===== src/rtl/frame_capture_ctrl.sv =====
// OV7670 capture sequencer: synchronises the camera bus, packs RGB565 byte pairs into
// RGB332 and drives frame-buffer writes in single-shot or continuous mode.
module frame_capture_ctrl #(
  parameter int unsigned WIDTH  = 176,
  parameter int unsigned HEIGHT = 144,
  parameter int unsigned ADDR_W = 15,
  parameter int unsigned CNT_W  = 8
) (
  input  logic              CLOCK,
  input  logic              RESET,
  input  logic              CAM_PCLK,
  input  logic              CAM_HREF,
  input  logic              CAM_VSYNC,
  input  logic [7:0]        CAM_DATA,
  input  logic              ARM,
  input  logic              CONTINUOUS,
  output logic [ADDR_W-1:0] W_ADDR,
  output logic [7:0]        W_DATA,
  output logic              W_EN,
  output logic              BUSY,
  output logic              FRAME_DONE,
  output logic              FRAME_ERR,
  output logic [CNT_W-1:0]  FRAME_COUNT
);

  localparam int unsigned X_W = $clog2(WIDTH + 1);
  localparam int unsigned Y_W = $clog2(HEIGHT + 1);
  localparam int unsigned L_W = $clog2(HEIGHT + 2);

  typedef enum logic [1:0] {
    ST_IDLE,
    ST_WAIT_VSYNC,
    ST_CAPTURE,
    ST_DONE
  } state_t;

  // Camera-domain synchronisers and per-PCLK-edge samples
  logic       pclk_meta_q, pclk_sync_q, pclk_prev_q;
  logic       href_meta_q, href_sync_q, href_smp_q;
  logic       vs_meta_q, vs_sync_q, vs_smp_q;
  logic [7:0] data_meta_q, data_sync_q;

  logic pclk_edge;
  logic vs_rise;
  logic href_fall;
  logic href_byte;

  state_t              state_q, state_d;
  logic [X_W-1:0]      x_q, x_d;
  logic [Y_W-1:0]      y_q, y_d;
  logic [ADDR_W-1:0]   base_q, base_d;
  logic [L_W-1:0]      lines_q, lines_d;
  logic                phase_q, phase_d;
  logic [1:0]          blue_q, blue_d;
  logic [ADDR_W-1:0]   w_addr_q, w_addr_d;
  logic [7:0]          w_data_q, w_data_d;
  logic                w_en_q, w_en_d;
  logic                busy_q, busy_d;
  logic                done_q, done_d;
  logic                err_q, err_d;
  logic [CNT_W-1:0]    count_q, count_d;
  logic                clear_frame;

  always_ff @(posedge CLOCK) begin
    if (RESET) begin
      pclk_meta_q <= 1'b0;
      pclk_sync_q <= 1'b0;
      pclk_prev_q <= 1'b0;
      href_meta_q <= 1'b0;
      href_sync_q <= 1'b0;
      href_smp_q  <= 1'b0;
      vs_meta_q   <= 1'b0;
      vs_sync_q   <= 1'b0;
      vs_smp_q    <= 1'b0;
      data_meta_q <= 8'd0;
      data_sync_q <= 8'd0;
    end else begin
      pclk_meta_q <= CAM_PCLK;
      pclk_sync_q <= pclk_meta_q;
      pclk_prev_q <= pclk_sync_q;
      href_meta_q <= CAM_HREF;
      href_sync_q <= href_meta_q;
      vs_meta_q   <= CAM_VSYNC;
      vs_sync_q   <= vs_meta_q;
      data_meta_q <= CAM_DATA;
      data_sync_q <= data_meta_q;
      if (pclk_edge) begin
        href_smp_q <= href_sync_q;
        vs_smp_q   <= vs_sync_q;
      end
    end
  end

  assign pclk_edge = pclk_sync_q & ~pclk_prev_q;
  assign vs_rise   = pclk_edge & vs_sync_q & ~vs_smp_q;
  assign href_fall = pclk_edge & ~href_sync_q & href_smp_q;
  assign href_byte = pclk_edge & href_sync_q;

  always_ff @(posedge CLOCK) begin
    if (RESET) begin
      state_q  <= ST_IDLE;
      x_q      <= '0;
      y_q      <= '0;
      base_q   <= '0;
      lines_q  <= '0;
      phase_q  <= 1'b0;
      blue_q   <= 2'd0;
      w_addr_q <= '0;
      w_data_q <= 8'd0;
      w_en_q   <= 1'b0;
      busy_q   <= 1'b0;
      done_q   <= 1'b0;
      err_q    <= 1'b0;
      count_q  <= '0;
    end else begin
      state_q  <= state_d;
      x_q      <= x_d;
      y_q      <= y_d;
      base_q   <= base_d;
      lines_q  <= lines_d;
      phase_q  <= phase_d;
      blue_q   <= blue_d;
      w_addr_q <= w_addr_d;
      w_data_q <= w_data_d;
      w_en_q   <= w_en_d;
      busy_q   <= busy_d;
      done_q   <= done_d;
      err_q    <= err_d;
      count_q  <= count_d;
    end
  end

  always_comb begin
    state_d     = state_q;
    x_d         = x_q;
    y_d         = y_q;
    base_d      = base_q;
    lines_d     = lines_q;
    phase_d     = phase_q;
    blue_d      = blue_q;
    w_addr_d    = w_addr_q;
    w_data_d    = w_data_q;
    w_en_d      = 1'b0;
    done_d      = 1'b0;
    err_d       = err_q;
    count_d     = count_q;
    clear_frame = 1'b0;

    case (state_q)
      ST_IDLE: begin
        if (ARM || CONTINUOUS) state_d = ST_WAIT_VSYNC;
      end

      ST_WAIT_VSYNC: begin
        if (vs_rise) begin
          state_d     = ST_CAPTURE;
          clear_frame = 1'b1;
        end
      end

      ST_CAPTURE: begin
        // Frame end takes priority over any byte sampled on the same edge
        if (vs_rise) begin
          done_d      = 1'b1;
          count_d     = count_q + CNT_W'(1);
          err_d       = (lines_q != L_W'(HEIGHT));
          clear_frame = 1'b1;
          if (!CONTINUOUS) state_d = ST_DONE;
        end else if (href_fall) begin
          x_d     = '0;
          phase_d = 1'b0;
          if (lines_q != L_W'(HEIGHT + 1)) lines_d = lines_q + L_W'(1);
          if (y_q != Y_W'(HEIGHT)) begin
            y_d    = y_q + Y_W'(1);
            base_d = base_q + ADDR_W'(WIDTH);
          end
        end else if (href_byte) begin
          if (!phase_q) begin
            blue_d  = data_sync_q[4:3];
            phase_d = 1'b1;
          end else begin
            phase_d  = 1'b0;
            w_data_d = {data_sync_q[7:5], data_sync_q[2:0], blue_q};
            if ((x_q < X_W'(WIDTH)) && (y_q < Y_W'(HEIGHT))) begin
              w_en_d   = 1'b1;
              w_addr_d = base_q + ADDR_W'(x_q);
            end
            if (x_q != X_W'(WIDTH)) x_d = x_q + X_W'(1);
          end
        end
      end

      ST_DONE: begin
        if (ARM || CONTINUOUS) state_d = ST_WAIT_VSYNC;
      end

      default: state_d = ST_IDLE;
    endcase

    if (clear_frame) begin
      x_d     = '0;
      y_d     = '0;
      base_d  = '0;
      lines_d = '0;
      phase_d = 1'b0;
    end

    busy_d = (state_d == ST_WAIT_VSYNC) || (state_d == ST_CAPTURE);
  end

  assign W_ADDR      = w_addr_q;
  assign W_DATA      = w_data_q;
  assign W_EN        = w_en_q;
  assign BUSY        = busy_q;
  assign FRAME_DONE  = done_q;
  assign FRAME_ERR   = err_q;
  assign FRAME_COUNT = count_q;

endmodule

===== config.mk =====
export PLATFORM = ihp-sg13g2
export DESIGN_NAME = frame_capture_ctrl
export DESIGN_NICKNAME = d
export VERILOG_FILES = /design/src/rtl/frame_capture_ctrl.sv
export SDC_FILE = /design/constraint.sdc
export NUM_CORES = 1
export LEC_CHECK = 0
export BUFFER_PORTS_ARGS = -buffer_cell sg13g2_buf_2
export CORE_ASPECT_RATIO = 0.5
export CORE_UTILIZATION = 26
export DETAILED_ROUTE_END_ITERATION = 8
export GPL_TIMING_DRIVEN = 0
export PLACE_DENSITY = 0.43
export SKIP_CTS_REPAIR_TIMING = 1
export SYNTH_ARGS = -nofsm -noshare
export SYNTH_HDL_FRONTEND = slang
export SYNTH_SLANG_ARGS = --single-unit

===== constraint.sdc =====
create_clock -name CLOCK -period 1.8 [get_ports CLOCK]
set_input_delay 0.36 -clock CLOCK [delete_from_list [all_inputs] [get_ports CLOCK]]
set_output_delay 0.36 -clock CLOCK [all_outputs]
set_load 0.02 [all_outputs]

===== ihp-sg13g2_excerpts/config.mk =====
# Excerpt of ihp-sg13g2/config.mk
# A value set with ?= is a default, which the design's own settings replace.
export DONT_USE_CELLS += \
sg13g2_lgcp_1 \
sg13g2_sighold \
sg13g2_slgcp_1 \
sg13g2_dfrbp_2
export CORE_MARGIN ?= 17.5
export PLACE_DENSITY ?= 0.65
export MIN_ROUTING_LAYER    ?= Metal2
export MAX_ROUTING_LAYER    ?= Metal5

===== ihp-sg13g2_excerpts/tech.lef =====
# Excerpt of ihp-sg13g2/lef/sg13g2_tech.lef
LAYER Metal1
  TYPE ROUTING ;
  DIRECTION HORIZONTAL ;
  PITCH 0.42 ;
  WIDTH 0.16 ;
END Metal1
LAYER Metal2
  TYPE ROUTING ;
  DIRECTION VERTICAL ;
  PITCH 0.48 ;
  WIDTH 0.20 ;
END Metal2
LAYER Metal3
  TYPE ROUTING ;
  DIRECTION HORIZONTAL ;
  PITCH 0.42 ;
  WIDTH 0.20 ;
END Metal3
LAYER Metal4
  TYPE ROUTING ;
  DIRECTION VERTICAL ;
  PITCH 0.48 ;
  WIDTH 0.20 ;
END Metal4
LAYER Metal5
  TYPE ROUTING ;
  DIRECTION HORIZONTAL ;
  PITCH 0.42 ;
  WIDTH 0.20 ;
END Metal5
# Excerpt of ihp-sg13g2/lef/sg13g2_stdcell.lef
SITE CoreSite
  CLASS CORE ;
  SIZE 0.48 BY 3.78 ;
END CoreSite

===== ihp-sg13g2_excerpts/setRC.tcl =====
# Excerpt of ihp-sg13g2/setRC.tcl
# kohm/um and pF/um, for estimates until the routed wires are extracted.
set_layer_rc -layer Metal2 -resistance 2.53519E-03 -capacitance 1.69121E-04
set_layer_rc -layer Metal3 -resistance 1.54329E-03 -capacitance 1.82832E-04
set_layer_rc -layer Metal4 -resistance 6.31424E-04 -capacitance 1.66454E-04
set_layer_rc -layer Metal5 -resistance 6.84051E-04 -capacitance 8.57431E-05
set_wire_rc -signal -resistance 2.07259E-03 -capacitance 1.73072E-04
set_wire_rc -clock -resistance 2.48603E-03 -capacitance 1.44812E-04

===== ihp-sg13g2_excerpts/cells.lib =====
/* An excerpt, not the whole library; the values are those that the flow read. Cells: for some kinds
   of gate, the type with the most total area after synthesis (run 1). Some cells of the worst setup
   path after synthesis (run 1) are included. Some of that path's arcs have their delay table, with
   only the index points near the path's slews and loads. The other tables are samples, cut to their
   first index points. Other cells, attributes and tables are omitted. */
/* ihp-sg13g2/lib/sg13g2_stdcell_typ_1p20V_25C.lib */
library (sg13g2_stdcell_typ_1p20V_25C) {
  delay_model : table_lookup;
  capacitive_load_unit (1,pf);
  leakage_power_unit : "1pW";
  time_unit : "1ns";
  voltage_unit : "1V";
  nom_temperature : 25;
  nom_voltage : 1.2;
  operating_conditions (sg13g2_stdcell_typ_1p20V_25C) {
    process : 1;
    temperature : 25;
    voltage : 1.2;
  }
  lu_table_template (TIMING_DELAY_7x7ds1) {
    variable_1 : input_net_transition;
    variable_2 : total_output_net_capacitance;
  }
  power_lut_template (passive_POWER_7x1ds1) {
    variable_1 : input_transition_time;
  }
  cell (sg13g2_a21oi_1) {
    area : 9.072;
    cell_leakage_power : 114.477;
    pin (Y) {
      direction : "output";
      function : "!((A1*A2)+B1)";
      timing () {
        related_pin : "A2";
        timing_sense : negative_unate;
        timing_type : combinational;
        cell_rise (TIMING_DELAY_7x7ds1) {
          index_1 ("0.0186, 0.0966, 0.174");
          index_2 ("0.001, 0.0234");
          values ( \
            "0.0549455, 0.186451", \
            "0.0831245, 0.219637", \
            "0.100136, 0.247476" \
          );
        }
      }
    }
    pin (A1) {
      direction : "input";
      capacitance : 0.00301392;
    }
    pin (A2) {
      direction : "input";
      capacitance : 0.00304949;
    }
    pin (B1) {
      direction : "input";
      capacitance : 0.00287829;
    }
  }
  cell (sg13g2_buf_2) {
    area : 9.072;
    pin (X) {
      direction : "output";
      function : "A";
      timing () {
        related_pin : "A";
        timing_sense : positive_unate;
        timing_type : combinational;
        cell_fall (TIMING_DELAY_7x7ds1) {
          index_1 ("0.0186, 0.0966, 0.174");
          index_2 ("0.001, 0.0468");
          values ( \
            "0.0610477, 0.122568", \
            "0.0973287, 0.160149", \
            "0.121182, 0.185907" \
          );
        }
      }
    }
    pin (A) {
      direction : "input";
      capacitance : 0.00261926;
    }
  }
  cell (sg13g2_dfrbpq_1) {
    area : 48.9888;
    cell_leakage_power : 510.516;
    pin (Q) {
      direction : "output";
      function : "IQ";
      timing () {
        related_pin : "CLK";
        timing_sense : non_unate;
        timing_type : rising_edge;
        cell_fall (TIMING_DELAY_7x7ds1) {
          index_1 ("0.0186, 0.0966, 0.174");
          index_2 ("0.001, 0.0234");
          values ( \
            "0.154285, 0.209118", \
            "0.191894, 0.246853", \
            "0.217177, 0.272107" \
          );
        }
      }
    }
    pin (CLK) {
      direction : "input";
      capacitance : 0.00276968;
      internal_power () {
        rise_power (passive_POWER_7x1ds1) {
          index_1 ("0.0186, 0.0966, 0.174");
          values ( \
            "0.0110468, 0.0106605, 0.0106869" \
          );
        }
      }
    }
    pin (D) {
      direction : "input";
      capacitance : 0.00141962;
    }
    pin (RESET_B) {
      direction : "input";
      capacitance : 0.00508666;
    }
    ff (IQ,IQN) {
      clear : "RESET_B'";
      clocked_on : "CLK";
      next_state : "D";
    }
  }
  cell (sg13g2_nand4_1) {
    area : 10.8864;
    pin (Y) {
      direction : "output";
      function : "!(A*B*C*D)";
      timing () {
        related_pin : "B";
        timing_sense : negative_unate;
        timing_type : combinational;
        cell_fall (TIMING_DELAY_7x7ds1) {
          index_1 ("0.174, 0.3294");
          index_2 ("0.001, 0.0234, 0.039");
          values ( \
            "0.115536, 0.311595, 0.435433", \
            "0.142168, 0.366828, 0.495835" \
          );
        }
      }
    }
    pin (A) {
      direction : "input";
      capacitance : 0.00287103;
    }
    pin (B) {
      direction : "input";
      capacitance : 0.00301034;
    }
    pin (C) {
      direction : "input";
      capacitance : 0.00302907;
    }
    pin (D) {
      direction : "input";
      capacitance : 0.00299934;
    }
  }
  cell (sg13g2_nor2_1) {
    area : 7.2576;
    cell_leakage_power : 82.9235;
    pin (Y) {
      direction : "output";
      function : "!(A+B)";
    }
    pin (A) {
      direction : "input";
      capacitance : 0.00304068;
    }
    pin (B) {
      direction : "input";
      capacitance : 0.00291906;
    }
  }
  cell (sg13g2_nor4_2) {
    area : 21.7728;
    pin (Y) {
      direction : "output";
      function : "!(A+B+C+D)";
      timing () {
        related_pin : "C";
        timing_sense : negative_unate;
        timing_type : combinational;
        cell_rise (TIMING_DELAY_7x7ds1) {
          index_1 ("0.0186, 0.0966");
          index_2 ("0.001, 0.0468, 0.078");
          values ( \
            "0.0914896, 0.366506, 0.550948", \
            "0.115165, 0.392629, 0.577629" \
          );
        }
      }
    }
    pin (A) {
      direction : "input";
      capacitance : 0.00575888;
    }
    pin (B) {
      direction : "input";
      capacitance : 0.00571716;
    }
    pin (C) {
      direction : "input";
      capacitance : 0.00567206;
    }
    pin (D) {
      direction : "input";
      capacitance : 0.00553397;
    }
  }
  cell (sg13g2_or3_1) {
    area : 12.7008;
    pin (X) {
      direction : "output";
      function : "(A+B+C)";
      timing () {
        related_pin : "B";
        timing_sense : positive_unate;
        timing_type : combinational;
        cell_fall (TIMING_DELAY_7x7ds1) {
          index_1 ("0.0186, 0.0966, 0.174");
          index_2 ("0.001, 0.0234");
          values ( \
            "0.128107, 0.203094", \
            "0.156272, 0.231527", \
            "0.177169, 0.254006" \
          );
        }
      }
    }
    pin (A) {
      direction : "input";
      capacitance : 0.00259423;
    }
    pin (B) {
      direction : "input";
      capacitance : 0.00252763;
    }
    pin (C) {
      direction : "input";
      capacitance : 0.00240308;
    }
  }
}

Yosys cells after proc, flatten, opt, wreduce, memory -nomap -nowiden
Index checks and enable logic that the tools add are counted.
{"block": "op_classes", "eq_ne": 9, "muxes": 15, "bitwise": 14, "n_reduce_logical": 20, "order_cmp": 2, "n_addsub": 6}
{"cell": "$add A8 B1 Y8 const B", "n": 4}
{"cell": "$mux W8", "n": 4}
{"cell": "$ne A8 B8 Y1 const B", "n": 4}
{"cell": "$lt A8 B8 Y1 const B", "n": 2}
{"cell": "$add A15 B8 Y15", "n": 1}
{"cell": "$add A15 B8 Y15 const B", "n": 1}
{"cell": "$reduce_and A5 Y1", "n": 3}
{"cell": "$mux W2", "n": 4}
{"cell": "$not A1 Y1", "n": 8}
{"cell": "$reduce_and A4 Y1", "n": 2}
{"cell": "$reduce_or A2 Y1", "n": 4}
{"cell": "$and A1 B1 Y1", "n": 6}
{"cell": "$eq A2 B2 Y1 const B", "n": 3}
{"cell": "$mux W1", "n": 6}
{"cell": "$pmux W2 S3", "n": 1}
{"cell": "$reduce_and A6 Y1", "n": 1}
{"cell": "$reduce_bool A2 Y1", "n": 3}
{"cell": "$reduce_or A6 Y1", "n": 1}
{"cell": "$eq A2 B1 Y1 const B", "n": 2}
{"cell": "$reduce_and A3 Y1", "n": 1}
{"cell": "$logic_not A2 Y1", "n": 1}
{"cell": "$logic_or A1 B1 Y1", "n": 2}
{"cell": "$reduce_and A2 Y1", "n": 1}
{"cell": "$logic_and A1 B1 Y1", "n": 1}
{"block": "word_totals", "register_bits": 104}

Depth between registers and ports, before layout
Gate-level depths: netlist (run 1).
{"block": "logic_depth", "word_depth": 8, "ltp_mapped": 8}

Least setup slack after synthesis (run 1)
Ideal clock, no wire load.
{"block": "synth_timing", "kind": "register -> register", "startpoint": "register state_q[0]", "endpoint": "register base_q[13]", "setup_slack_ns": 0.612, "stages_incl_launch_ff": 8, "n_path_buf": 2, "arrival_time_ns": 1.064, "path_cell_list": "dfrbpq_1 buf_4 nand2b_2 nor4_2 nand4_1 buf_2 or3_1 a21oi_1"}
{"block": "synth_via", "elab_chain_cells": 4, "word_cells_on_any_way": 6, "classes_between": "eq/ne: 2; mux: 1; reduce/logical: 3"}
{"item": "start: declaration", "line_no": "48", "source": "state_t state_q, state_d;"}
{"item": "start signal: assignment", "line_no": "116", "source": "state_q <= state_d;"}
{"item": "$eq A2 B1 Y1 / $eq A2 B2 Y1 (equally long branches)", "line_no": "149", "source": "case (state_q)"}
{"item": "$reduce_or A2 Y1 (no source line)"}
{"item": "$mux W1"}
{"item": "$reduce_or A2 Y1 (no source line)"}
{"item": "end signal: assignment", "line_no": "119", "source": "base_q <= base_d;"}
{"item": "end: declaration", "line_no": "51", "source": "logic [ADDR_W-1:0] base_q, base_d;"}
Several ways; a longest one is shown, not always the timed one.
A chain may end at the register's enable or synchronous reset.

Worst setup path after layout (run 1)
{"block": "layout_timing", "startpoint": "register pclk_sync_q", "endpoint": "register base_q[14]"}
{"block": "layout_via", "elab_chain_cells": 6, "word_cells_on_any_way": 10, "classes_between": "mux: 2; bitwise: 6; reduce/logical: 2"}
{"item": "start: declaration", "line_no": "38", "source": "logic pclk_meta_q, pclk_sync_q, pclk_prev_q;"}
{"item": "start signal: assignment", "line_no": "79", "source": "pclk_sync_q <= pclk_meta_q;"}
{"item": "$and A1 B1 Y1 (*)", "line_no": "94", "source": "assign pclk_edge = pclk_sync_q & ~pclk_prev_q;"}
{"item": "$and A1 B1 Y1 (2 in a row)", "line_no": "95", "source": "assign vs_rise = pclk_edge & vs_sync_q & ~vs_smp_q;"}
{"item": "$mux W1", "line_no": "155, 163"}
{"item": "$mux W1"}
{"item": "$reduce_or A2 Y1 (no source line)"}
Every way passes the cells marked *; elsewhere a longest branch is shown, timed or not.

Cells and area after synthesis (run 1), for the excerpt's cell types
{"cell": "dfrbpq_1", "n": 100, "total_area_um2": 4898.9}
{"cell": "nor2_1", "n": 47, "total_area_um2": 341.1}
{"cell": "a21oi_1", "n": 37, "total_area_um2": 335.7}
{"cell": "nand4_1", "n": 22, "total_area_um2": 239.5}
{"cell": "or3_1", "n": 9, "total_area_um2": 114.3}
{"cell": "buf_2", "n": 11, "total_area_um2": 99.8}
{"cell": "nor4_2", "n": 2, "total_area_um2": 43.5}
{"cell": "types not in the excerpt (23)", "n": 291, "total_area_um2": 2830.3}
{"cell": "total", "n": 519, "total_area_um2": 8903.1}

Slew, load and delay along the worst setup path after synthesis (run 1)
Ideal clock, no wire load.
{"block": "synth_launch", "kind": "register -> register", "launch_clock_arrival_ns": 0.0000}
{"cell": "dfrbpq_1", "pins": "CLK to Q", "edge_in_out": "rise to fall", "in_slew_ns": 0.0000, "fanout": 1, "load_pF": 0.0036, "arc_delay_ns": 0.1515}
{"cell": "buf_4", "pins": "A to X", "edge_in_out": "fall to fall", "in_slew_ns": 0.0218, "fanout": 8, "load_pF": 0.0212, "arc_delay_ns": 0.0780}
{"cell": "nand2b_2", "pins": "A_N to Y", "edge_in_out": "fall to fall", "in_slew_ns": 0.0312, "fanout": 5, "load_pF": 0.0201, "arc_delay_ns": 0.1338}
{"cell": "nor4_2", "pins": "C to Y", "edge_in_out": "fall to rise", "in_slew_ns": 0.0776, "fanout": 5, "load_pF": 0.0143, "arc_delay_ns": 0.1897}
{"cell": "nand4_1", "pins": "B to Y", "edge_in_out": "rise to fall", "in_slew_ns": 0.1836, "fanout": 2, "load_pF": 0.0051, "arc_delay_ns": 0.1531}
{"cell": "buf_2", "pins": "A to X", "edge_in_out": "fall to fall", "in_slew_ns": 0.1114, "fanout": 10, "load_pF": 0.0311, "arc_delay_ns": 0.1434}
{"cell": "or3_1", "pins": "B to X", "edge_in_out": "fall to fall", "in_slew_ns": 0.0611, "fanout": 1, "load_pF": 0.0030, "arc_delay_ns": 0.1502}
{"cell": "a21oi_1", "pins": "A2 to Y", "edge_in_out": "fall to rise", "in_slew_ns": 0.0374, "fanout": 1, "load_pF": 0.0014, "arc_delay_ns": 0.0642}
{"block": "synth_capture", "arrival_time_ns": 1.0639, "required_time_ns": 1.6762, "setup_slack_ns": 0.6123}

==> impl_results.md, run 1 <==
* Synth area leaders: dfrbpq_1 (55%), nor2_1 (3.8%), a21oi_1 (3.8%)
* Via Count at 3,778
* Synth Instances at 519
* DR WL/cell at 23.88 um
* P_leak at 1445 nW
* Post-DP Area at 10,260 um2
* WP data required at 1970 ps
* Yosys top cell area share at 55.02%
* Comb pwr share at 2.2%
* Most frequent cell after synthesis: dfrbpq_1
* Post-synth top area cell: dfrbpq_1
* Post-synth top flop: dfrbpq_1
* Violated checks: fanout limit
* Die Wd at 296.7 um
* Sw Ratio at 15.15%
* Relative slew slack at 81.84%
* CP Capture Type: flip-flop
* Final WL at 17.36 mm
* Kind of critical path: flip-flop to flip-flop
* Overall Global Routing Usage at 4.821%
* VDD IR max at 7908 uV
* Synthesized flop and latch total at 100
* Root buffer cell: buf_8
* # rows at 34
* Well Taps at 0
* Final period util at 90.82%
* CTS buffer count at 17
* Post-route ant nets at 0
* Largest net degree at the start of global routing at 17
* Worst Path Max Fanout at 8
* Endpoints failing setup at 0
* Clock Skew at 6.635 ps
* Drt pass-1 iters at 4
* Fin worst setup slack at 165.2 ps
* Ant diodes at 0
* Fin area at 11,140 um2
* Clock Pin Slew Worst Setup and Hold Paths at 30 ps
* Num ports at 50
* Hold Vio Cnt, Final at 0
* MaxCap Viol Count at 0
* TritonCTS clock tree: built
* Vias in the first global route at 4,002
* Final Critical Period at 1635 ps
* Share of layout cells above drive strength 1 at 12.79%
* Core Box Area at 33,560 um2
* Slew Viols, Final at 0
* Hpwl dp at 13.43 mm
* Residual DRC at 0
* Placer congestion estimate at 0.4631
* Total gr overflow at 0
* PwrDens at 468.2 nW/um2
* Hold crit path type: primary input to flip-flop
* Leading cell types by count after synthesis: dfrbpq_1 (100), nor2_1 (47), nand2_1 (42)
* DR iter-0 viols at 173
* Fmax at 611.7 MHz
* Yosys cell types at 30
* Max clock buf depth at 2
* Register area share after synthesis at 55.02%
* Critical path launch point type: flip-flop
* Multi-input logic area at 3574 um2
* DP Cell Count at 694
* Fill cell count at 2,212
* Seq pwr share at 58.2%
* CP arrival at 1800 ps
* Max-fanout violation count at 1
* Critical path cell sequence: nand2b_1, buf_2, buf_1, nor4_2, nand4_1, buf_2, buf_1, or3_1, a21oi_1
* Non-Filler Instances at 727
* Initial antenna violation count at 0
* H-tree levels at 4
* Clock network fraction of design power at 39.6%
* Clock tree sinks at 100
* IO buf count at 49
* Net load switching power at 790.2 uW
* Mean Syn Cell Area at 17.15 um2
* Area grow syn2layout at 25.09%
* Synth Warn # at 1
* Status: complete, but fails checks
* Die Ht at 165.9 um
* Post-layout nets at 732
* Die ar. at 49,210 um2
* Slowest cell on crit path: nor4_2
* Post-Place Worst Slack at -216.9 ps
* RSZ-0062 raised after global routing: no
* Post-Syn Area at 8903 um2
* Worst-Margin Slew at 455.2 ps
* CP max stage delay at 230 ps
* Initial Utilization at 26.53%
* Storage element area at 4899 um2
* Skew-Pair Late Insertion Delay at 300 ps
* Pint at 4.423 mW
* First-pass GRT wire length at 27.40 mm
* Via/cell ratio at 5.197
## cell families (layout without fill, tap and decap cells)
kind of cell           Yosys count  in the layout  synth area share, %
AND/OR/NAND/NOR                250            250                25.58
flip-flops                     100            100                55.02
AO/OA/AOI/OAI                   69             69                7.559
buffers and inverters           59            168                4.911
XOR/XNOR                        32             32                5.217
multiplexers                     8              8                1.630
other                            1            100              0.08152
## layout by cell type (no fill, tap or decap), types with 5 or more instances in the layout
cell      count
nand3_1      25
nand2b_1     14
tiehi       100
or3_1         9
buf_16       16
mux2_1        8
dfrbpq_1    100
buf_2        69
inv_1        26
and2_1       15
nand2_1      42
buf_1        54
nand3b_1      7
xor2_1       18
nor2_1       46
nor4_1        7
nor2b_1      36
xnor2_1      14
nor3_1       13
a21o_1        5
nand4_1      22
a21oi_1      37
o21ai_1      19
## final cells by class
| class | count | area share, % |
|---|---|---|
| Clock buffer | 17 | 6.729 |
| Buffer | 45 | 3.242 |
| Clock inverter | 12 | 0.5865 |
| Timing Repair Buffer | 80 | 6.158 |
| Sequential cell | 100 | 43.99 |
| Tie cell | 100 | 6.517 |
| Multi-Input combinational cell | 359 | 32.10 |
| Inverter | 14 | 0.6843 |
## state kept, by name, summed over array words and instances, names as in the netlist, 2 cells and up
register / count
data_meta_q: 8
lines_q: 8
x_q: 8
y_q: 8
data_sync_q: 8
blue_q: 2
FRAME_COUNT: 8
W_ADDR: 15
state_q: 2
W_DATA: 8
base_q: 11
## through the flow
step                TNS, ps  hold WS [ps]  total power, mW  utilization [%]
floorplan                 0         246.4            3.135                -
global placement          0         248.2            3.172            30.00
detailed placement    -2805         248.9            3.181            30.58
CTS                   -1743         173.8            5.279            33.01
global route              0         171.1            5.379            33.19
finish                    0         211.6            5.215            33.19
## power groups by stage
stage / Combinational (mW) / Clock, mW / Sequential (mW)
final: 0.116 / 2.06 / 3.04
after global routing: 0.135 / 2.21 / 3.03
after CTS: 0.117 / 2.13 / 3.04
after detailed placement: 0.116 / 0 / 3.06
after global placement: 0.108 / 0 / 3.06
after floorplan: 0.0709 / 0 / 3.06
## critical path: cells and delay by family, from the launching register on
kind,cells,cell delay (ps)
simple gates,4,690
buf+inv,4,540
flops,1,190
compound gates,1,80
## layer usage
layer   GRT usage [%]  up-vias  part of all wire (%)  wire length [um]
Metal1              -     2136                     -                 -
Metal4              0        0                  0.18                31
Metal2          11.53     1632                    55              9582
Metal5              0        -                     0                 0
Metal3          8.095       10                    45              7748
## final timing paths
check	depth (start not counted)	to	from	slack (ps)
setup reg to reg	9	base_q[14]	pclk_sync_q	170
setup / recovery	9	base_q[14]	pclk_sync_q	170
hold reg to reg	1	data_sync_q[2]	data_meta_q[2]	260
hold / removal	2	data_meta_q[5]	CAM_DATA[5]	210
(Power assumes the default switching activity.)
==> run 2: changes to the inputs <==
--- a/config.mk
+++ b/config.mk
@@ -7,11 +7,12 @@
 export LEC_CHECK = 0
 export BUFFER_PORTS_ARGS = -buffer_cell sg13g2_buf_2
 export CORE_ASPECT_RATIO = 0.5
+export CORE_MARGIN = 20
 export CORE_UTILIZATION = 26
 export DETAILED_ROUTE_END_ITERATION = 8
 export GPL_TIMING_DRIVEN = 0
-export PLACE_DENSITY = 0.43
 export SKIP_CTS_REPAIR_TIMING = 1
+export SLEW_MARGIN = 10
 export SYNTH_ARGS = -nofsm -noshare
 export SYNTH_HDL_FRONTEND = slang
 export SYNTH_SLANG_ARGS = --single-unit
==> run 2 against run 1 <==
Effect of this change: the flow still finishes with violations (fanout limit); fmax fell by 2.7%; setup slack worse by 45 ps; largest power group unchanged; combinational power about the same; critical path depth grew 1; global-route usage fell by 0.47 points.
==> impl_results.md, run 2 (synthesis gave the netlist of run 1 again) <==
* Worst hold slack at 212.3 ps (+0.7040 ps)
* Slew Viols, Final at 0 (unchanged)
* Reg2Reg Setup Slack at 120 ps (-50 ps)
* Fmax at 595.3 MHz (-2.7%)
* Delay-heaviest family, CP: buffers and inverters
* Final period util at 93.33% (+2.5 points)
* CP Capture Type: flip-flop
* Overall Global Routing Usage at 4.349% (-0.47 points)
* Metal4 Use GR at 0.1442% (+0.14 points)
* First-pass GRT wire length at 25.52 mm (-6.9%)
* Largest net degree at the start of global routing at 17 (unchanged)
* Metal3 Track Usage GR at 6.135% (-2.0 points)
* Kind of critical path: flip-flop to flip-flop
* Critical path cell sequence: buf_4, nand2b_2, nor4_2, buf_2, buf_2, nand2_2, buf_4, buf_1, nand3_1, nand4_1
* Final Critical Period at 1680 ps (+45.17 ps)
* Overall Power at 5.172 mW (-0.81%)
* Via/cell ratio at 5.374 (+3.4%)
* Worst r2r path cells at 10 (+1)
* Max clock buf depth at 2 (unchanged)
* CP arrival at 1850 ps (+50 ps)
* Well Taps at 0 (unchanged)
* DR WL/cell at 23.06 um (-3.5%)
* Slowest cell on crit path: nor4_2
* Hold Crit Depth at 2 (unchanged)
* Die ar. at 51,550 um2 (+4.8%)
* Skew-Pair Late Insertion Delay at 300 ps (about the same)
* Reg2reg start: state_q[0]
* Clock tree sinks at 100 (unchanged)
* Post-route ant nets at 0 (unchanged)
* Die Ht at 170.9 um (+3.0%)
* Hpwl dp at 12.91 mm (-3.9%)
* Worst path buffer plus inverter count at 5 (+1)
* Endpoints failing setup at 0 (unchanged)
* Status: complete, but fails checks
* WP data required at 1970 ps (about the same)
* Total gr overflow at 0 (unchanged)
* # rows at 33 (-2.9%)
* Post-Place Worst Slack at -178.5 ps (+38.41 ps)
* GRT Metal2 Usage at 11.78% (+0.24 points)
* GR peak layer: Metal2
* Via Count at 3,896 (+3.1%)
* Max-fanout violation count at 1 (unchanged)
* CTS buffer count at 17 (unchanged)
* Sw Ratio at 14.47% (-0.68 points)
* Ant diodes at 0 (unchanged)
* Post-layout nets at 730 (-0.27%)
* MaxCap Viol Count at 0 (unchanged)
* Clock Pin Slew Worst Setup and Hold Paths at 30 ps (about the same)
* Setup TNS at 0 ps (unchanged)
* Fin worst setup slack at 120.0 ps (-45.17 ps)
* Residual DRC at 0 (unchanged)
* TritonCTS clock tree: built
* Die Wd at 301.7 um (+1.7%)
* Num ports at 50 (unchanged)
* Clock network fraction of design power at 39.1% (-0.5 points)
* Critical path launch point type: flip-flop
* Initial antenna violation count at 0 (unchanged)
* Initial Utilization at 27.33% (+0.80 points)
* Commonest non-fill, non-tap cells in the layout: dfrbpq_1 (100), tiehi (100), buf_2 (63), buf_1 (58), nor2_1 (46)
* P_leak at 1385 nW (-4.2%)
* VDD IR max at 5219 uV (-34%)
* Final WL at 16.72 mm (-3.7%)
* Share of layout cells above drive strength 1 at 12.14% (-0.65 points)
* Root buffer cell: buf_8
* Violated checks: fanout limit
* Worst-Margin Slew at 448.5 ps (-6.706 ps)
* Worst Path Max Fanout at 8 (unchanged)
* CP max stage delay at 210 ps (-20 ps)
* DR iter-0 viols at 189 (+9.2%)
* Relative slew slack at 82.11% (+0.27 points)
* Largest register FFs at 15 (unchanged)
* Vias in the first global route at 3,895 (-2.7%)
* Min-Delay Endpoint: data_meta_q[0]
* Seq pwr share at 58.7% (+0.5 points)
* Placer congestion estimate at 0.4689 (+1.3%)
* End of the worst register-to-register path: W_ADDR[14]
* Pint at 4.422 mW (about the same)
* Net load switching power at 748.4 uW (-5.3%)
* PwrDens at 465.3 nW/um2 (-0.62%)
* IO buf count at 49 (unchanged)
* H-tree levels at 4 (unchanged)
* Hold crit path type: primary input to flip-flop
* Core Box Area at 32,570 um2 (-2.9%)
* Hold path startpoint: CAM_DATA[0]
* Drt pass-1 iters at 4 (unchanged)
* Hold Vio Cnt, Final at 0 (unchanged)
* Comb pwr share at 2.2% (about the same)
* Clock Skew at 5.823 ps (-0.8120 ps)
* Area grow syn2layout at 24.84%
[run 2: layer usage]
| metal | part of all wire (%) | wire (um) |
|---|---|---|
| Metal2 | 59 | 9847 |
| Metal3 | 38 | 6382 |
| Metal4 | 2.9 | 484 |
| Metal5 | 0.012 | 2 |
[run 2: worst reg2reg max path, delay by kind of cell, from the launching register on]
family / cells / stage delay [ps]
and+or+nand+nor: 5 / 690
DFF: 1 / 170
buffers and inverters: 5 / 690
[run 2: power groups by stage]
stage | combinational, mW | clock [mW] | sequential, mW
after global placement | 0.101 | 0 | 3.06
after detailed placement | 0.112 | 0 | 3.06
after floorplan | 0.0709 | 0 | 3.06
final | 0.114 | 2.02 | 3.04
after CTS | 0.112 | 2.06 | 3.04
after global routing | 0.129 | 2.14 | 3.04
[run 2: how the worst max path moves through the flow]
stage	end	from	slack (ps)	cells past startpoint
2_1_floorplan	base_q[13]	state_q[0]	610	7
3_3_place_gp	BUSY	RESET	270	5
3_5_place_dp	FRAME_COUNT[5]	RESET	-180	8
4_1_cts	W_ADDR[14]	state_q[0]	-110	10
5_1_grt	W_ADDR[14]	state_q[0]	-10	10
6_report	W_ADDR[14]	state_q[0]	120	10
[run 2: area by class of cell]
class / instances / area, um2
Buffer: 45 / 361.1
Clock buffer: 17 / 749.3
Clock inverter: 12 / 65.32
Fill cell: 2133 / 21460
Inverter: 14 / 76.20
Multi-Input combinational cell: 359 / 3578
Sequential cell: 100 / 4899
Tie cell: 100 / 725.8
Timing Repair Buffer: 78 / 660.4
[run 2: per-stage QoR]
step                cell area (um2)  util (%)  std cells
floorplan                      9622         -        618
global placement              10070     30.90        667
detailed placement            10260     31.51        694
CTS                           11080     34.01        723
global route                  11120     34.12        725
finish                        11120     34.12        725
==> run 3: changes to the inputs <==
--- a/config.mk
+++ b/config.mk
@@ -5,6 +5,7 @@
 export SDC_FILE = /design/constraint.sdc
 export NUM_CORES = 1
 export LEC_CHECK = 0
+export ABC_AREA = 1
 export BUFFER_PORTS_ARGS = -buffer_cell sg13g2_buf_2
 export CORE_ASPECT_RATIO = 0.5
 export CORE_MARGIN = 20
==> run 3 against run 2 <==
Effect of this change: the run still ends with fanout limit unresolved; first-iteration DRC count down 25%; via count down 9.4%; setup slack improved by 98 ps; sequential share of layout area grew 2.9 points; sequential power is essentially flat; register-to-register slack improved by 98 ps; total power decreased by 0.24%; die area fell by 5.4%; critical path type unchanged; critical endpoint is now x_q[2].
==> impl_results.md, run 3 <==
* Status: complete, but fails checks
* Violated checks: fanout limit
* Post-layout nets at 707 (-3.2%)
* Simple-gate share of the synthesized area at 20.77% (-4.8 points)
* Sw Ratio at 14.45% (-0.016 points)
* Worst Path Max Fanout at 8 (unchanged)
* Final period util at 87.89% (-5.4 points)
* Seq pwr share at 58.9% (+0.2 points)
* Endpoints failing setup at 0 (unchanged)
* Relative slew slack at 88.43% (+6.3 points)
* Register area share after synthesis at 58.91% (+3.9 points)
* Die Wd at 292.9 um (-2.9%)
* Delay-heaviest family, CP: buffers and inverters
* Wl on Metal2 at 8.591 mm (-13%)
* Largest net degree at the start of global routing at 17 (unchanged)
* Initial Utilization at 27.23% (-0.11 points)
* CP Capture Type: flip-flop
* RSZ-0062 raised after global routing: no
* XOR/XNOR Fraction of Synth Area at 2.968% (-2.2 points)
* Net load switching power at 745.8 uW (-0.35%)
* Critical path cell sequence: inv_4, nor2_2, nand3_1, buf_4, nor2_2, buf_2, nor2_1, inv_1, nand2_1, buf_2, buf_1, inv_1, a21oi_1, nor4_1
* DR iter-0 viols at 142 (-25%)
* VDD IR max at 4999 uV (-4.2%)
* Fmax at 632.1 MHz (+6.2%)
* Largest family of logic cells by synthesized area: simple AND/OR/NAND/NOR gates
* Synthesized flop and latch total at 100 (unchanged)
* Largest register FFs at 15 (unchanged)
* Metal3 routed WL at 5.551 mm (-13%)
* Max-fanout violation count at 1 (unchanged)
* Well Taps at 0 (unchanged)
* Overall Power at 5.160 mW (-0.24%)
* WP data required at 1950 ps (-20 ps)
* Most frequent cell after synthesis: dfrbpq_1
* Via/cell ratio at 5.028 (-6.4%)
* H-tree levels at 4 (unchanged)
* Die ar. at 48,760 um2 (-5.4%)
* Kind of critical path: flip-flop to flip-flop
* Initial antenna violation count at 0 (unchanged)
* Ant diodes at 0 (unchanged)
* P_leak at 1302 nW (-6.0%)
* Yosys top cell area share at 58.91% (+3.9 points)
* Hpwl dp at 11.29 mm (-12%)
* Mean Syn Cell Area at 16.40 um2 (-4.4%)
* Clock Pin Slew Worst Setup and Hold Paths at 30 ps (about the same)
* Slew Viols, Final at 0 (unchanged)
* Fin util at 34.17% (+0.043 points)
* Synth Warn # at 1 (unchanged)
* Clock network fraction of design power at 39.3% (+0.2 points)
* Compound-Gate Fraction of Synth Area at 10.84% (+3.3 points)
* Share of layout cells above drive strength 1 at 12.25% (+0.11 points)
* Area grow syn2layout at 25.49%
* Root buffer cell: buf_8
* Final Critical Period at 1582 ps (-97.97 ps)
* Drt pass-1 iters at 4 (unchanged)
* Critical path launch point type: flip-flop
* PwrDens at 494.5 nW/um2 (+6.3%)
* DR WL/cell at 20.47 um (-11%)
* Total gr overflow at 0 (unchanged)
* Fin worst setup slack at 218.0 ps (+97.97 ps)
* Num ports at 50 (unchanged)
* Yosys cell types at 27 (-10%)
* Comb pwr share at 1.8% (-0.4 points)
* Clock Skew at 6.830 ps (+1.007 ps)
* CP max stage delay at 190 ps (-20 ps)
* Overall Global Routing Usage at 4.025% (-0.32 points)
* Commonest non-fill, non-tap cells in the layout: dfrbpq_1 (100), tiehi (100), inv_1 (73), nand2_1 (58), buf_2 (57)
* MaxCap Viol Count at 0 (unchanged)
* Pint at 4.413 mW (-0.22%)
* Synth Instances at 507 (-2.3%)
* Residual DRC at 0 (unchanged)
* Placer congestion estimate at 0.4621 (-1.5%)
* TritonCTS clock tree: built
* Post-route ant nets at 0 (unchanged)
* Post-Syn Area at 8315 um2 (-6.6%)
* # rows at 32 (-3.0%)
* Hold crit path type: primary input to flip-flop
* DP Cell Count at 673 (-3.0%)
* Core Box Area at 30,540 um2 (-6.2%)
* Post-synth top area cell: dfrbpq_1
* Fill cell count at 1,983 (-7.0%)
* Worst-Margin Slew at 290.1 ps (-158.5 ps)
* Slowest cell on crit path: dfrbpq_1
* Skew-Pair Late Insertion Delay at 300 ps (about the same)
* Vias in the first global route at 3,596 (-7.7%)
* Max clock buf depth at 2 (unchanged)
* Worst path buffer plus inverter count at 7 (+2)
* Final WL at 14.37 mm (-14%)
* First-pass GRT wire length at 22.87 mm (-10%)
* Synth area leaders: dfrbpq_1 (59%), a21oi_1 (6.1%), nand2_1 (5.1%)
* Post-Place Worst Slack at -160.0 ps (+18.47 ps)
* Via Count at 3,530 (-9.4%)
* CP arrival at 1730 ps (-120 ps)
* CTS buffer count at 17 (unchanged)
* Non-Filler Instances at 702 (-3.2%)
* Post-synth top flop: dfrbpq_1
* Die Ht at 166.5 um (-2.6%)
* Hold Vio Cnt, Final at 0 (unchanged)
* Routed wl Metal4 at 228 um (-53%)
* Clock tree sinks at 100 (unchanged)
* Leading cell types by count after synthesis: dfrbpq_1 (100), inv_1 (62), nand2_1 (58)
* IO buf count at 49 (unchanged)
* Post-synthesis mux area share at 0% (-1.6 points)
==> run 3: changes by cell type in the layout (fill, tap and decap cells not counted), moves of 7 or more <==
| cell | delta |
|---|---|
| o21ai_1 | +22 |
| nand3b_1 | -7 |
| nand3_1 | -10 |
| and2_1 | -12 |
| buf_1 | -29 |
| mux2_1 | -8 |
| xor2_1 | -12 |
| nand2_1 | +17 |
| a21oi_1 | +19 |
| or3_1 | -9 |
| nand2b_1 | -9 |
| nand4_1 | -17 |
| nor3_1 | +18 |
| inv_1 | +47 |
==> run 3: cells by family (layout without fill, tap and decap cells) <==
family,count (synthesis),after routing
AO/OA/AOI/OAI,99,99
XOR/XNOR,17,17
buffers and inverters,84,180
flip-flops,100,100
other,1,100
AND/OR/NAND/NOR,206,206
==> run 3: power by group through the flow <==
stage                     combinational, mW  sequential, mW  clock [mW]
final                                0.0954            3.04        2.03
after global routing                  0.111            3.04        2.15
after CTS                            0.0952            3.04        2.07
after detailed placement             0.0950            3.07           0
after global placement               0.0858            3.06           0
after floorplan                      0.0589            3.07           0
==> run 3: final timing paths <==
check                                    start             end  slack, ps  cells after the start
worst max-delay path               pclk_sync_q          x_q[2]        220                     14
worst min-delay path               CAM_DATA[2]  data_meta_q[2]        210                      2
worst max register to register     pclk_sync_q          x_q[2]        220                     14
worst min register to register  data_meta_q[5]  data_sync_q[5]        260                      1
==> run 3: per-layer routing <==
| metal | vias to the layer above | track usage (%) | share of wire (%) |
|---|---|---|---|
| Metal2 | 1498 | 10.66 | 60 |
| Metal1 | 2006 | - | - |
| Metal5 | - | 0 | 0 |
| Metal3 | 26 | 5.938 | 39 |
| Metal4 | 0 | 0 | 1.6 |
==> run 3: cell type report <==
| cell class | count | area, um2 | share of cell area (%) |
|---|---|---|---|
| Multi-Input combinational cell | 322 | 2879 | 27.60 |
| Clock buffer | 17 | 749.3 | 7.181 |
| Tie cell | 100 | 725.8 | 6.955 |
| Clock inverter | 12 | 65.32 | 0.6260 |
| Timing Repair Buffer | 67 | 580.6 | 5.564 |
| Buffer | 21 | 185.1 | 1.774 |
| Inverter | 63 | 350.2 | 3.356 |
| Sequential cell | 100 | 4899 | 46.95 |
==> run 3: through the flow <==
step,TNS [ps],hold WS [ps],instance area [um2]
2_1_floorplan,0,246.4,9034
3_3_place_gp,0,248.4,9478
3_5_place_dp,-1592,247.8,9609
4_1_cts,0,178.9,10420
5_1_grt,0,180.6,10430
6_report,0,208.6,10430
